--- src/rtl/lcd_note_writer_pkg.sv ---
// lcd_note_writer_pkg
//   Shared definitions for the LCD note writer: HD44780 command bytes,
//   the character-word field layout returned by map_rom, and the state
//   encodings of the top sequencer and the byte transmitter.
//   Helper char_byte() maps a 9-bit character word to the byte sent to
//   the LCD.
package lcd_note_writer_pkg;

    // HD44780 commands (8-bit interface)
    localparam logic [7:0] FUNC_SET_8B2L = 8'h38;  // 8-bit bus, 2 lines, 5x8 font
    localparam logic [7:0] DISP_ON       = 8'h0C;  // display on, cursor off, blink off
    localparam logic [7:0] CLEAR         = 8'h01;  // clear display, home cursor
    localparam logic [7:0] ENTRY_INC     = 8'h06;  // increment address, no shift
    localparam logic [7:0] SPACE         = 8'h20;  // blank character

    // Character word: bit 8 marks a printable character, bits 7:0 its code
    localparam int CHAR_VALID_BIT = 8;

    // Top sequencer: one state per LCD byte in flight
    typedef enum logic [3:0] {
        ST_PWRUP    = 4'd0,
        ST_INIT_FS  = 4'd1,
        ST_INIT_ON  = 4'd2,
        ST_INIT_CLR = 4'd3,
        ST_INIT_ENT = 4'd4,
        ST_IDLE     = 4'd5,
        ST_LOOKUP   = 4'd6,
        ST_ADDR_L   = 4'd7,
        ST_CHAR_L   = 4'd8,
        ST_ADDR_R   = 4'd9,
        ST_CHAR_R   = 4'd10
    } top_state_t;

    // Byte transmitter phases
    typedef enum logic [1:0] {
        TX_IDLE  = 2'd0,
        TX_SETUP = 2'd1,
        TX_PULSE = 2'd2,
        TX_WAIT  = 2'd3
    } tx_state_t;

    // A blank cell is written as a space so stale characters are erased.
    function automatic logic [7:0] char_byte(input logic [8:0] word);
        return word[CHAR_VALID_BIT] ? word[7:0] : SPACE;
    endfunction

endpackage

--- src/rtl/lcd_byte_tx.sv ---
// lcd_byte_tx
//   Writes one byte to an HD44780 bus: SETUP (1 cycle, rs/data driven,
//   en low) -> PULSE (EN_HIGH_CYC cycles, en high) -> WAIT (wait_cyc
//   cycles, en low, rs/data held). rs/data hold their last value when idle.
// Ports
//   clk, rst_n      clock, asynchronous active-low reset
//   start           launch a byte; accepted when idle or in the done cycle
//   rs, data        register-select and byte value, captured on accept
//   wait_cyc        post-pulse wait, captured on accept (must be >= 1)
//   busy            a byte is in progress
//   done            1-cycle pulse during the last WAIT cycle
//   lcd_rs/en/data  LCD bus outputs (registered)
import lcd_note_writer_pkg::*;

module lcd_byte_tx #(
    parameter int TW          = 4,
    parameter int EN_HIGH_CYC = 2
) (
    input  logic          clk,
    input  logic          rst_n,
    input  logic          start,
    input  logic          rs,
    input  logic [7:0]    data,
    input  logic [TW-1:0] wait_cyc,
    output logic          busy,
    output logic          done,
    output logic          lcd_rs,
    output logic          lcd_en,
    output logic [7:0]    lcd_data
);

    localparam logic [TW-1:0] EN_LOAD = TW'(EN_HIGH_CYC - 1);

    tx_state_t     state;
    logic [TW-1:0] cnt;
    logic [TW-1:0] wait_r;

    // done is decoded (not registered) so the sequencer can chain the next
    // byte's SETUP straight after this byte's last WAIT cycle.
    assign done = (state == TX_WAIT) && (cnt == '0);
    assign busy = (state != TX_IDLE);

    always_ff @(posedge clk or negedge rst_n) begin
        if (!rst_n) begin
            state    <= TX_IDLE;
            cnt      <= '0;
            wait_r   <= '0;
            lcd_rs   <= 1'b0;
            lcd_en   <= 1'b0;
            lcd_data <= 8'h00;
        end else if (start && (state == TX_IDLE || done)) begin
            state    <= TX_SETUP;
            lcd_rs   <= rs;
            lcd_data <= data;
            wait_r   <= wait_cyc;
            lcd_en   <= 1'b0;
        end else begin
            case (state)
                TX_SETUP: begin
                    state  <= TX_PULSE;
                    lcd_en <= 1'b1;
                    cnt    <= EN_LOAD;
                end
                TX_PULSE: begin
                    if (cnt == '0) begin
                        state  <= TX_WAIT;
                        lcd_en <= 1'b0;
                        cnt    <= wait_r - 1'b1;
                    end else begin
                        cnt <= cnt - 1'b1;
                    end
                end
                TX_WAIT: begin
                    if (cnt == '0) state <= TX_IDLE;
                    else           cnt   <= cnt - 1'b1;
                end
                default: state <= TX_IDLE;
            endcase
        end
    end

endmodule

--- src/rtl/lcd_note_writer.sv ---
// lcd_note_writer
//   Accepts a 6-bit note index, looks up its left/right character words in
//   map_rom and writes them to two cells of an HD44780 LCD. Runs the LCD
//   power-up init sequence after every reset.
// Ports
//   clk, rst_n           clock, asynchronous active-low reset
//   req_valid, req_idx   note request (held by requester until accepted)
//   req_ready            idle and initialised
//   rom_idx              registered index to map_rom
//   rom_left, rom_right  character words from map_rom
//   init_done            sticky high once init completes
//   lcd_rs/rw/en/data    LCD pins (rw tied low, write only)
//
// Handshake: a request is accepted on a rising clk edge where
// req_valid && req_ready. req_ready is high only in IDLE; requests raised
// while busy are not queued, the requester keeps req_valid high until
// accepted, and req_idx must be stable while req_valid is high.
import lcd_note_writer_pkg::*;

module lcd_note_writer #(
    parameter int         EN_HIGH_CYC  = 12,
    parameter int         CMD_WAIT_CYC = 2500,
    parameter int         CLR_WAIT_CYC = 82000,
    parameter int         PWRUP_CYC    = 750000,
    parameter logic [7:0] LEFT_ADDR    = 8'h80,
    parameter logic [7:0] RIGHT_ADDR   = 8'h81
) (
    input  logic       clk,
    input  logic       rst_n,
    input  logic       req_valid,
    input  logic [5:0] req_idx,
    output logic       req_ready,
    output logic [5:0] rom_idx,
    input  logic [8:0] rom_left,
    input  logic [8:0] rom_right,
    output logic       init_done,
    output logic       lcd_rs,
    output logic       lcd_rw,
    output logic       lcd_en,
    output logic [7:0] lcd_data
);

    localparam int MAX_A = (PWRUP_CYC > CLR_WAIT_CYC) ? PWRUP_CYC : CLR_WAIT_CYC;
    localparam int MAX_B = (CMD_WAIT_CYC > EN_HIGH_CYC) ? CMD_WAIT_CYC : EN_HIGH_CYC;
    localparam int MAX_C = (MAX_A > MAX_B) ? MAX_A : MAX_B;
    localparam int TW    = $clog2(MAX_C + 1);

    localparam logic [TW-1:0] PWR_LAST = TW'(PWRUP_CYC - 1);
    localparam logic [TW-1:0] CMD_WAIT = TW'(CMD_WAIT_CYC);
    localparam logic [TW-1:0] CLR_WAIT = TW'(CLR_WAIT_CYC);

    top_state_t    state;
    top_state_t    launch_st;
    logic          launch;
    logic [TW-1:0] pwr_cnt;
    logic [8:0]    left_r;
    logic [8:0]    right_r;

    logic          tx_rs;
    logic [7:0]    tx_data;
    logic [TW-1:0] tx_wait;
    logic          tx_busy;
    logic          tx_done;

    assign lcd_rw = 1'b0;

    // Launch decode: the byte transmitter is started in the same edge that
    // the sequencer moves into the state for that byte, so consecutive bytes
    // follow with no idle cycle between them.
    always_comb begin
        launch    = 1'b0;
        launch_st = state;
        case (state)
            ST_PWRUP:    if (pwr_cnt == PWR_LAST) begin launch = 1'b1; launch_st = ST_INIT_FS;  end
            ST_INIT_FS:  if (tx_done)             begin launch = 1'b1; launch_st = ST_INIT_ON;  end
            ST_INIT_ON:  if (tx_done)             begin launch = 1'b1; launch_st = ST_INIT_CLR; end
            ST_INIT_CLR: if (tx_done)             begin launch = 1'b1; launch_st = ST_INIT_ENT; end
            ST_LOOKUP:   if (!tx_busy)            begin launch = 1'b1; launch_st = ST_ADDR_L;   end
            ST_ADDR_L:   if (tx_done)             begin launch = 1'b1; launch_st = ST_CHAR_L;   end
            ST_CHAR_L:   if (tx_done)             begin launch = 1'b1; launch_st = ST_ADDR_R;   end
            ST_ADDR_R:   if (tx_done)             begin launch = 1'b1; launch_st = ST_CHAR_R;   end
            default: ;
        endcase

        // Byte content for the state being launched into
        tx_rs   = 1'b0;
        tx_data = FUNC_SET_8B2L;
        tx_wait = CMD_WAIT;
        case (launch_st)
            ST_INIT_ON:  tx_data = DISP_ON;
            ST_INIT_CLR: begin tx_data = CLEAR; tx_wait = CLR_WAIT; end
            ST_INIT_ENT: tx_data = ENTRY_INC;
            ST_ADDR_L:   tx_data = LEFT_ADDR;
            ST_CHAR_L:   begin tx_rs = 1'b1; tx_data = char_byte(left_r); end
            ST_ADDR_R:   tx_data = RIGHT_ADDR;
            ST_CHAR_R:   begin tx_rs = 1'b1; tx_data = char_byte(right_r); end
            default: ;
        endcase
    end

    always_ff @(posedge clk or negedge rst_n) begin
        if (!rst_n) begin
            state     <= ST_PWRUP;
            pwr_cnt   <= '0;
            rom_idx   <= 6'd0;
            left_r    <= 9'd0;
            right_r   <= 9'd0;
            init_done <= 1'b0;
            req_ready <= 1'b0;
        end else begin
            if (launch) state <= launch_st;
            case (state)
                // Power-up delay counts up from the cleared value to PWRUP_CYC-1.
                ST_PWRUP: begin
                    if (pwr_cnt != PWR_LAST) pwr_cnt <= pwr_cnt + 1'b1;
                end
                ST_INIT_ENT: begin
                    if (tx_done) begin
                        state     <= ST_IDLE;
                        init_done <= 1'b1;
                        req_ready <= 1'b1;
                    end
                end
                ST_IDLE: begin
                    if (req_valid && req_ready) begin
                        state     <= ST_LOOKUP;
                        rom_idx   <= req_idx;
                        req_ready <= 1'b0;
                    end
                end
                // map_rom answered combinationally on rom_idx; capture once so
                // later ROM changes cannot disturb the bytes in flight.
                ST_LOOKUP: begin
                    left_r  <= rom_left;
                    right_r <= rom_right;
                end
                ST_CHAR_R: begin
                    if (tx_done) begin
                        state     <= ST_IDLE;
                        req_ready <= 1'b1;
                    end
                end
                default: ;
            endcase
        end
    end

    lcd_byte_tx #(
        .TW          (TW),
        .EN_HIGH_CYC (EN_HIGH_CYC)
    ) u_tx (
        .clk      (clk),
        .rst_n    (rst_n),
        .start    (launch),
        .rs       (tx_rs),
        .data     (tx_data),
        .wait_cyc (tx_wait),
        .busy     (tx_busy),
        .done     (tx_done),
        .lcd_rs   (lcd_rs),
        .lcd_en   (lcd_en),
        .lcd_data (lcd_data)
    );

endmodule

--- config.mk ---
export PLATFORM = ihp-sg13g2
export DESIGN_NAME = lcd_note_writer
export DESIGN_NICKNAME = d
export VERILOG_FILES = /design/src/rtl/lcd_note_writer_pkg.sv /design/src/rtl/lcd_byte_tx.sv /design/src/rtl/lcd_note_writer.sv
export SDC_FILE = /design/constraint.sdc
export NUM_CORES = 1
export LEC_CHECK = 0
export BUFFER_PORTS_ARGS = -buffer_cell sg13g2_buf_4
export CORE_UTILIZATION = 64
export CTS_CLUSTER_SIZE = 7
export DETAILED_ROUTE_END_ITERATION = 8
export PLACE_DENSITY = 0.91
export SETUP_SLACK_MARGIN = 0.5
export SLEW_MARGIN = 15
export SYNTH_ARGS = -nofsm -noshare
export SYNTH_HDL_FRONTEND = slang
export SYNTH_SLANG_ARGS = --single-unit
--- constraint.sdc ---
create_clock -name clk -period 3.1 [get_ports clk]
set_input_delay 0.62 -clock clk [delete_from_list [all_inputs] [get_ports clk]]
set_output_delay 0.62 -clock clk [all_outputs]
set_load 0.01 [all_outputs]
==> impl_metrics.tcl, run 1 <==
set metrics [dict create \
    leakage_nw 265 \
    nets 557 \
    grt_pass1_vias 3751 \
    drv_slew 0 \
    crit_type "reg2reg" \
    taps 0 \
    post-route-drc-count 0 \
    drt_wl_total_um 14800 \
    worst_clock_skew_ns 0.00583 \
    vdd_drop_max_mv 4.92 \
    synth_warnings 1 \
    finalSetupViolations 0 \
    cts_sinks 85 \
    core-area_mm2 0.0124 \
    num_vias 3683 \
    drv_fanout 1 \
    wl_metal2_um 8120 \
    metal3_length_um 5880 \
    maxCapViolCount 0 \
    htree_levels 4 \
    period_needed_ns 2.07 \
    post_drt_wl_per_cell_um 27.5 \
    power_density_mw_per_mm2 241 \
    fp.dieH_um 148 \
    post_cts_resized 0 \
    hold_path_class "reg2reg" \
    viasPerCell 6.83 \
    intPower_w 0.00189 \
    synthFlopType "dfrbpq_1" \
    worst_ep_required_time_ns 3.32 \
    switchingPower_w 0.000311 \
    antenna_found_initial 0 \
    io_pins 46 \
    worst_pin_slew_ns 0.406 \
    syn_inst 465 \
    dr.first_iter.drc_count 254 \
    p_comb_frac 0.016 \
    synth_area_mm2 0.00820 \
    rsz0062_at_grt "false" \
    seq_area_frac_synth 0.508 \
    clockBufferDepth 2 \
    area_growth_syn_to_layout_pct 11.6 \
    failed_checks "max-fanout violations" \
    crit_arrival_ns 2.30 \
    initial_core_util 0.663 \
    ys_ff_latch 85 \
    row_count 29 \
    maxSlewHeadroom 0.838 \
    cts_setup_buffers 0 \
    firstDrtPassIters 4 \
    overflow 0 \
    synth_nets 492 \
    gp_congestion 0.465 \
    ys_types 40 \
    path_clk_slew_ns 0.04 \
    die_area_mm2 0.0220 \
    seqPwrFrac 0.669 \
    cts_tree "done" \
    crit_fanout 8 \
    hold_buffers 0 \
    die_w_um 148 \
    clkPwrFrac 0.315 \
    dr_wl_metal4_um 818 \
    hpwl_um 11000 \
    clk_latency_ns 0.34 \
    max_freq_mhz 482 \
    cts-buffers-inserted 17 \
    startpoint_type "register" \
    drive_above_1_share 0.145 \
    finalHoldViolations 0 \
    io_buffers 44 \
    cts_root_buf "buf_4" \
    min_period_over_period 0.669 \
    grt_pass1_wl_um 24100 \
    syn_avg_cell_area_um2 17.6 \
    grt_max_degree 17 \
    fin_util 0.740 \
    swShare 0.141 \
    gr-usage-all-layers 0.0961 \
    finalPower_w 0.00220 \
    setup_tns_ns 0 \
    end_kind "register" \
    diodes 0 \
    status "complete, but fails checks" \
    drtAntennaViolNets 0 \
]
-- layout make-up --
| class | instances | area [µm²] |
|---|---|---|
| Sequential cell | 85 | 4160 |
| Multi-Input combinational cell | 326 | 3530 |
| Fill cell | 523 | 3210 |
| Timing Repair Buffer | 76 | 871 |
| Clock buffer | 17 | 392 |
| Inverter | 23 | 134 |
| Clock inverter | 11 | 59.9 |
| Tie cell | 1 | 7.26 |
-- routing by layer --
metal   track usage  part of all wire  up-vias
Metal1            -                 -     1826
Metal2        0.264              0.55     1705
Metal3        0.133              0.40      150
Metal4      0.00336             0.055        2
Metal5            0           0.00020        -
-- layout by cell type (no fill, tap or decap), types with 3 or more instances in the layout --
master     n
nor4_1     6
and4_1     5
nand3b_1   4
nand2_1   36
buf_4     45
a22oi_1   21
xnor2_1   16
a21o_1    11
o21ai_1   28
nor2_1    26
nor3_1     9
nand4_1   10
nand2b_1  14
buf_8     16
dfrbpq_1  85
nand3_1   26
inv_1     31
or2_1      6
nor3_2     3
or3_1      3
and2_1    10
xor2_1     8
or4_1      4
mux2_1    31
nor2b_1    4
a21oi_1   33
buf_1     32
-- per-stage QoR --
step	area (µm²)	hold slack, ns	cells	setup slack [ns]
2_1_floorplan	8200	0.259	465	1.57
5_1_grt	9160	0.306	539	0.899
3_5_place_dp	8700	0.282	511	1.08
4_1_cts	9160	0.292	539	1.05
3_3_place_gp	8700	0.271	511	1.19
6_report	9160	0.288	539	1.03
-- worst paths after layout --
| check | endpoint | depth (start not counted) | startpoint | slack (ns) |
|---|---|---|---|---|
| max | u_tx.lcd_data[2] | 8 | u_tx.cnt[0] | 1.03 |
| min | pwr_cnt[0] | 1 | pwr_cnt[0] | 0.29 |
| max reg2reg | u_tx.lcd_data[2] | 8 | u_tx.cnt[0] | 1.03 |
| min reg2reg | pwr_cnt[0] | 1 | pwr_cnt[0] | 0.29 |
| max in group asynchronous | u_tx.lcd_data[0] | 5 | rst_n | 1.77 |
| min in group asynchronous | pwr_cnt[18] | 1 | rst_n | 0.48 |
-- synthesized netlist by cell type (8+ instances only) --
master    count  area share
buf_4         9       0.016
nand4_1      10       0.013
nand2_1      36       0.032
xor2_1        8       0.014
buf_1        14       0.012
a21oi_1      33       0.037
and2_1       10       0.011
a21o_1       11       0.017
a22oi_1      21       0.028
nand2b_1     14       0.015
nor2_1       26       0.023
mux2_1       31       0.069
nand3_1      26       0.029
dfrbpq_1     85        0.51
xnor2_1      16       0.028
nor3_1        9       0.010
o21ai_1      28       0.031
inv_1        20       0.013
-- sequential cells by signal, summed over array words and instances (netlist names) --
register,cells
pwr_cnt,20
u_tx.cnt,20
state,4
u_tx.state,2
u_tx.wait_r,3
u_tx.lcd_rs,1
u_tx.lcd_data,8
left_r,9
u_tx.lcd_en,1
init_done,1
rom_idx,6
req_ready,1
right_r,9
-- power by group through the flow --
stage | clock, W | combinational (W) | sequential [W]
after global placement | 0 | 0.0000343 | 0.00149
final | 0.000693 | 0.0000356 | 0.00147
after floorplan | 0 | 0.000000532 | 0.00149
after global routing | 0.000748 | 0.0000385 | 0.00147
after detailed placement | 0 | 0.0000358 | 0.00149
after CTS | 0.000700 | 0.0000359 | 0.00147
-- critical path, stage by stage (launching register included) --
cell	delay, ns
dfrbpq_1	0.23
nor3_2	0.19
nand4_1	0.36
nor4_2	0.36
buf_1	0.26
mux2_2	0.27
a22oi_1	0.11
o21ai_1	0.07
mux2_1	0.12
-- kinds of logic (layout without fill, tap and decap cells) --
| kind of cell | Yosys count | after routing | synth area share |
|---|---|---|---|
| AOI/OAI and AO/OA | 95 | 95 | 0.116 |
| xor gates and xnor gates | 24 | 24 | 0.0425 |
| buffers and inverters | 53 | 127 | 0.0613 |
| DFF | 85 | 85 | 0.508 |
| muxes | 32 | 32 | 0.0710 |
| other | 1 | 1 | 0.000885 |
| and+or+nand+nor | 175 | 175 | 0.201 |
Power figures use the tool's default switching activity.
==> inputs of run 2 (changes only) <==
--- a/config.mk
+++ b/config.mk
@@ -6,10 +6,10 @@
 export NUM_CORES = 1
 export LEC_CHECK = 0
 export BUFFER_PORTS_ARGS = -buffer_cell sg13g2_buf_4
-export CORE_UTILIZATION = 64
+export CORE_UTILIZATION = 53
 export CTS_CLUSTER_SIZE = 7
 export DETAILED_ROUTE_END_ITERATION = 8
-export PLACE_DENSITY = 0.91
+export PLACE_DENSITY = 0.81
 export SETUP_SLACK_MARGIN = 0.5
 export SLEW_MARGIN = 15
 export SYNTH_ARGS = -nofsm -noshare
==> constraint.sdc (replaced) <==
create_clock -name clk -period 1.7 [get_ports clk]
set_input_delay 0.34 -clock clk [delete_from_list [all_inputs] [get_ports clk]]
set_output_delay 0.34 -clock clk [all_outputs]
set_load 0.01 [all_outputs]
==> run 2 against run 1 <==
The run still ends with max-fanout violations unresolved. Utilization fell by 3.7 points. Highest routed layer unchanged. Die area rose by 16%. Flip-flop and latch count did not move. Largest power group unchanged. Routed wire length rose by 14%. Critical endpoint unchanged. Cell count rose by 18%.
==> impl_metrics.tcl, run 2 (synthesis gave the netlist of run 1 again) <==
set metrics [dict create \
    initial_core_util 0.547 \
    max_stage_delay_ns 0.20 \
    grt_max_degree 17 \
    most-common-layout-cells "buf_1, dfrbpq_1, buf_4" \
    worstReg2RegEnd "u_tx.lcd_data[2]" \
    antenna_found_initial 0 \
    wl_metal2_um 9010 \
    worst_clock_skew_ns 0.00380 \
    metal3_length_um 6910 \
    critPathBufInv 2 \
    switchingPower_w 0.000569 \
    end_kind "register" \
    seqPwrFrac 0.669 \
    drv_fanout 1 \
    min-delay-start "rom_right[5]" \
    cts_tree "done" \
    max_freq_mhz 647 \
    power_density_mw_per_mm2 382 \
    taps 0 \
    cp_cell_sequence "nor3_2 -> nand4_1 -> buf_4 -> nor4_2 -> buf_8 -> mux2_2 -> a22oi_1 -> o21ai_1 -> mux2_1" \
    post_dp_cell_area_mm2 0.00889 \
    dr.first_iter.drc_count 353 \
    post_drt_wl_per_cell_um 26.4 \
    rr_startpoint "u_tx.cnt[3]" \
    row_count 32 \
    mostFrequentLayoutCell "buf_1" \
    crit_arrival_ns 1.77 \
    clkPwrFrac 0.314 \
    gr-usage-all-layers 0.0872 \
    pre_cts_slack_ns 0.00465 \
    overflow 0 \
    htree_levels 4 \
    cp_slowest_cell "dfrbpq_2" \
    cpLargestDelayFamily "simple AND/OR/NAND/NOR gates" \
    gp_congestion 0.507 \
    status "complete, but fails checks" \
    leakage_nw 367 \
    swShare 0.141 \
    p_comb_frac 0.017 \
    drv_slew 0 \
    dr_wl_metal4_um 910 \
    min_period_over_period 0.910 \
    hpwl_um 10900 \
    hold_path_depth 2 \
    period_needed_ns 1.55 \
    drive_above_1_share 0.299 \
    core-area_mm2 0.0150 \
    top_regs "pwr_cnt (20), u_tx.cnt (20)" \
    crit_type "reg2reg" \
    nets 656 \
    fp.dieH_um 159 \
    maxSlewHeadroom 0.891 \
    cts-buffers-inserted 17 \
    cts_root_buf "buf_4" \
    failed_checks "max-fanout violations" \
    clk_latency_ns 0.34 \
    grt_pass1_vias 4050 \
    intPower_w 0.00345 \
    fin_util 0.704 \
    worst_pin_slew_ns 0.274 \
    finalSetupViolations 0 \
    grt_pass1_wl_um 26000 \
    path_clk_slew_ns 0.04 \
    firstDrtPassIters 5 \
    finalHoldViolations 0 \
    hold-path-endpoint "right_r[5]" \
    worst_ep_required_time_ns 1.92 \
    r2r_cells 9 \
    finalWorstSetupSlack_ns 0.153 \
    num_vias 4156 \
    crit_fanout 6 \
    drtAntennaViolNets 0 \
    clockBufferDepth 2 \
    post-route-drc-count 0 \
    viasPerCell 6.51 \
    fin_cells 638 \
    cts_sinks 85 \
    io_buffers 44 \
    drt_wl_total_um 16900 \
    area_growth_syn_to_layout_pct 28.6 \
    maxCapViolCount 0 \
    rsz0062_at_grt "true" \
    vdd_drop_max_mv 6.25 \
    multi_input_area_mm2 0.00381 \
    layout.area.seq_mm2 0.00419 \
    startpoint_type "register" \
    setup_tns_ns 0 \
    diodes 0 \
    rrSetupSlack_ns 0.15 \
    nFillCells 635 \
    dp_cells 523 \
    io_pins 46 \
    finalInstanceArea_mm2 0.0105 \
    hold_path_class "in2reg" \
    die_w_um 159 \
    die_area_mm2 0.0254 \
]
## run 2: changes by cell type in the layout (fill, tap and decap cells not counted), sizes merged
cell	change
buf	+99
## run 2: power by group through the flow
| stage | clock, W | combinational [W] | sequential (W) |
|---|---|---|---|
| 2_1_floorplan | 0 | 0.000000927 | 0.00272 |
| 3_3_place_gp | 0 | 0.0000646 | 0.00272 |
| 5_1_grt | 0.00136 | 0.0000725 | 0.00269 |
| 6_report | 0.00127 | 0.0000668 | 0.00269 |
| 4_1_cts | 0.00128 | 0.0000675 | 0.00269 |
| 3_5_place_dp | 0 | 0.0000675 | 0.00272 |
## run 2: metal layers
layer	GRT usage	share of wire
Metal2	0.229	0.53
Metal3	0.130	0.41
Metal4	0.00124	0.054
Metal5	0	0.0020
## run 2: worst max path at each step
stage,from,to,slack (ns),depth (start not counted)
2_1_floorplan,u_tx.cnt[0],u_tx.lcd_data[2],0.27,9
3_3_place_gp,u_tx.cnt[3],u_tx.lcd_data[5],0.07,9
3_5_place_dp,u_tx.cnt[0],u_tx.lcd_data[5],0.005,9
4_1_cts,u_tx.cnt[1],u_tx.lcd_data[3],0.26,8
5_1_grt,u_tx.cnt[3],u_tx.lcd_data[2],0.10,9
6_report,u_tx.cnt[3],u_tx.lcd_data[2],0.15,9
## run 2: area by class of cell
type                            instances  area share
Tie cell                                1    0.000688
Multi-Input combinational cell        326       0.361
Inverter                               23      0.0134
Sequential cell                        85       0.397
Timing Repair Buffer                  175       0.185
Clock buffer                           17      0.0372
Clock inverter                         11     0.00568
## run 2: worst reg2reg max path: cells and delay by family, from the launching register on
kind / cells / stage delay [ns]
AO/OA/AOI/OAI: 2 / 0.21
flip-flops: 1 / 0.20
multiplexers: 2 / 0.33
buffers and inverters: 2 / 0.26
AND/OR/NAND/NOR: 3 / 0.43
## run 2: what timing repair did
item                                    4_1_cts  5_1_grt
hold endpoints to repair                      0        0
gates cloned                                  0        0
pin swaps                                    37       34
gates resized for setup                      61       45
endpoints found under the setup margin       74       84
hold buffers                                  0        0
setup buffers                                67       20
## run 2: through the flow
| stage | total power [W] | hold slack (ns) |
|---|---|---|
| 5_1_grt | 0.00412 | 0.168 |
| 4_1_cts | 0.00404 | 0.174 |
| 3_3_place_gp | 0.00278 | 0.263 |
| 3_5_place_dp | 0.00279 | 0.267 |
| 2_1_floorplan | 0.00272 | 0.251 |
| 6_report | 0.00402 | 0.192 |
==> inputs of run 3 (changes only) <==
--- a/config.mk
+++ b/config.mk
@@ -5,7 +5,7 @@
 export SDC_FILE = /design/constraint.sdc
 export NUM_CORES = 1
 export LEC_CHECK = 0
-export BUFFER_PORTS_ARGS = -buffer_cell sg13g2_buf_4
+export BUFFER_PORTS_ARGS = -buffer_cell sg13g2_buf_2
 export CORE_UTILIZATION = 53
 export CTS_CLUSTER_SIZE = 7
 export DETAILED_ROUTE_END_ITERATION = 8
==> run 3 against run 2 <==
Die area is the same. Critical path type unchanged. Count of clock-buffer cells in the layout grew 4. Highest routed layer unchanged. Largest cell class unchanged. Clock power grew 3%. Worst setup slack lost 0.047 ns. Critical endpoint is now u_tx.lcd_data[3]. The flow still finishes with violations (max-fanout violations). Critical path depth grew 1. First-iteration DRC count grew 22%. Cell count shrank 2.2%. Utilization shrank 3.4 points. Worst hold slack lost 0.0018 ns. Non-clock buffer count shrank 18. Register-to-register slack lost 0.05 ns.
==> impl_metrics.tcl, run 3 (synthesis gave the netlist of run 1 again) <==
set metrics [dict create \
    finalHoldViolations 0 \
    area_growth_syn_to_layout_pct 22.3 \
    maxSlewHeadroom 0.890 \
    hold_path_depth 2 \
    path_clk_slew_ns 0.04 \
    end_kind "register" \
    firstDrtPassIters 5 \
    rsz0062_at_grt "true" \
    dr_wl_metal4_um 992 \
    gr-usage-all-layers 0.0877 \
    drv_slew 0 \
    mostFrequentLayoutCell "buf_1" \
    overflow 0 \
    min_period_over_period 0.938 \
    crit_fanout 7 \
    top_regs "pwr_cnt (20), u_tx.cnt (20)" \
    most-common-layout-cells "buf_1, dfrbpq_1, buf_2" \
    crit_type "reg2reg" \
    dr.first_iter.drc_count 430 \
    htree_levels 4 \
    period_needed_ns 1.59 \
    drt_wl_total_um 17000 \
    finalPower_w 0.00406 \
    grt_pass1_wl_um 26100 \
    hold_path_class "in2reg" \
    worst_clock_skew_ns 0.00695 \
    worst_ep_required_time_ns 1.91 \
    die_w_um 159 \
    power_density_mw_per_mm2 404 \
    fin_cells 624 \
    drive_above_1_share 0.268 \
    cts_root_buf "buf_4" \
    timing.critical_path.from "u_tx.cnt[1]" \
    io_pins 46 \
    metal3_length_um 6760 \
    status "complete, but fails checks" \
    io_buffers 44 \
    post_dp_cell_area_mm2 0.00870 \
    core-area_mm2 0.0150 \
    clockBufferDepth 2 \
    failed_checks "max-fanout violations" \
    finalSetupViolations 0 \
    leakage_nw 385 \
    critPathBufInv 3 \
    row_count 32 \
    maxCapViolCount 0 \
    antenna_found_initial 0 \
    r2r_cells 10 \
    drv_fanout 1 \
    cts_sinks 85 \
    post_drt_wl_per_cell_um 27.2 \
    hpwl_um 11300 \
    finalInstanceArea_mm2 0.0100 \
    startpoint_type "register" \
    hold_buffers 0 \
    fp.dieH_um 159 \
    crit_arrival_ns 1.81 \
    initial_core_util 0.547 \
    viasPerCell 6.56 \
    taps 0 \
    dp_cells 530 \
    vdd_drop_max_mv 10.7 \
    cts-buffers-inserted 17 \
    worst-path-stages 10 \
    gp_congestion 0.499 \
    die_area_mm2 0.0254 \
    cp_cell_sequence "nor3_2 -> nand4_1 -> buf_4 -> nor4_2 -> buf_4 -> nand3_1 -> buf_2 -> nand3_1 -> or4_1 -> a22oi_1" \
    grt_pass1_vias 4056 \
    num_vias 4092 \
    endpoint "u_tx.lcd_data[3]" \
    drtAntennaViolNets 0 \
    wl_metal2_um 9200 \
    cts_tree "done" \
    max_stage_delay_ns 0.19 \
    cpLargestDelayFamily "simple AND/OR/NAND/NOR gates" \
    worst_pin_slew_ns 0.277 \
    cp_slowest_cell "dfrbpq_2" \
    nets 638 \
    worstReg2RegEnd "u_tx.lcd_data[3]" \
    max_freq_mhz 627 \
    rrSetupSlack_ns 0.11 \
    post-route-drc-count 0 \
    clk_latency_ns 0.34 \
    rr_startpoint "u_tx.cnt[1]" \
    diodes 0 \
    grt_max_degree 17 \
]
-- run 3: cell count changes in the layout (fill, tap and decap cells not counted), sizes merged --
cell	previous run	this run
buf	192	178
-- run 3: worst min-delay path by stage --
stage | from | to | slack [ns]
after global routing | rom_right[3] | right_r[3] | 0.16
after floorplan | pwr_cnt[19] | pwr_cnt[19] | 0.25
final | rom_left[5] | left_r[5] | 0.19
after global placement | pwr_cnt[19] | pwr_cnt[19] | 0.26
after CTS | rom_right[3] | right_r[3] | 0.17
after detailed placement | pwr_cnt[19] | pwr_cnt[19] | 0.27
-- run 3: per-layer routing --
layer   vias to the layer above  track usage  part of all wire
Metal5                        -            0            0.0016
Metal4                        3      0.00142             0.058
Metal1                     2002            -                 -
Metal3                      177        0.126              0.40
Metal2                     1910        0.237              0.54
-- run 3: repair_timing --
action                     in CTS  in global routing
resized for setup              59                 20
setup buffers                  54                  8
setup endpoints to repair      79                 68
pin swaps                      27                 19
-- run 3: cell type report --
cell class,instances,area (µm²)
tie,1,7.26
multi-input combinational,326,3750
inverter,23,142
clock inverter,11,59.9
clock buffer,21,421
fill,682,4950
timing repair buffer,157,1470
sequential,85,4190
-- run 3: metrics by stage --
stage / setup TNS [ns] / hold slack (ns) / worst slack, ns / util
6_report: 0 / 0.190 / 0.106 / 0.670
5_1_grt: -0.0285 / 0.155 / -0.0285 / 0.670
4_1_cts: 0 / 0.174 / 0.266 / 0.656
3_5_place_dp: 0 / 0.270 / 0.0499 / 0.581
3_3_place_gp: 0 / 0.262 / 0.100 / 0.581
2_1_floorplan: 0 / 0.251 / 0.274 / -
-- run 3: worst register-to-register path, stage delays in order, from the launching register on --
cell,delay [ns]
dfrbpq_2,0.19
nor3_2,0.14
nand4_1,0.18
buf_4,0.13
nor4_2,0.18
buf_4,0.17
nand3_1,0.15
buf_2,0.13
nand3_1,0.05
or4_1,0.10
a22oi_1,0.05
-- run 3: where the power goes --
group	total (W)	internal (W)	switching [W]
Clock	0.00131	0.000756	0.000557
Sequential	0.00269	0.00269	0
Combinational	0.0000539	0.0000206	0.0000332
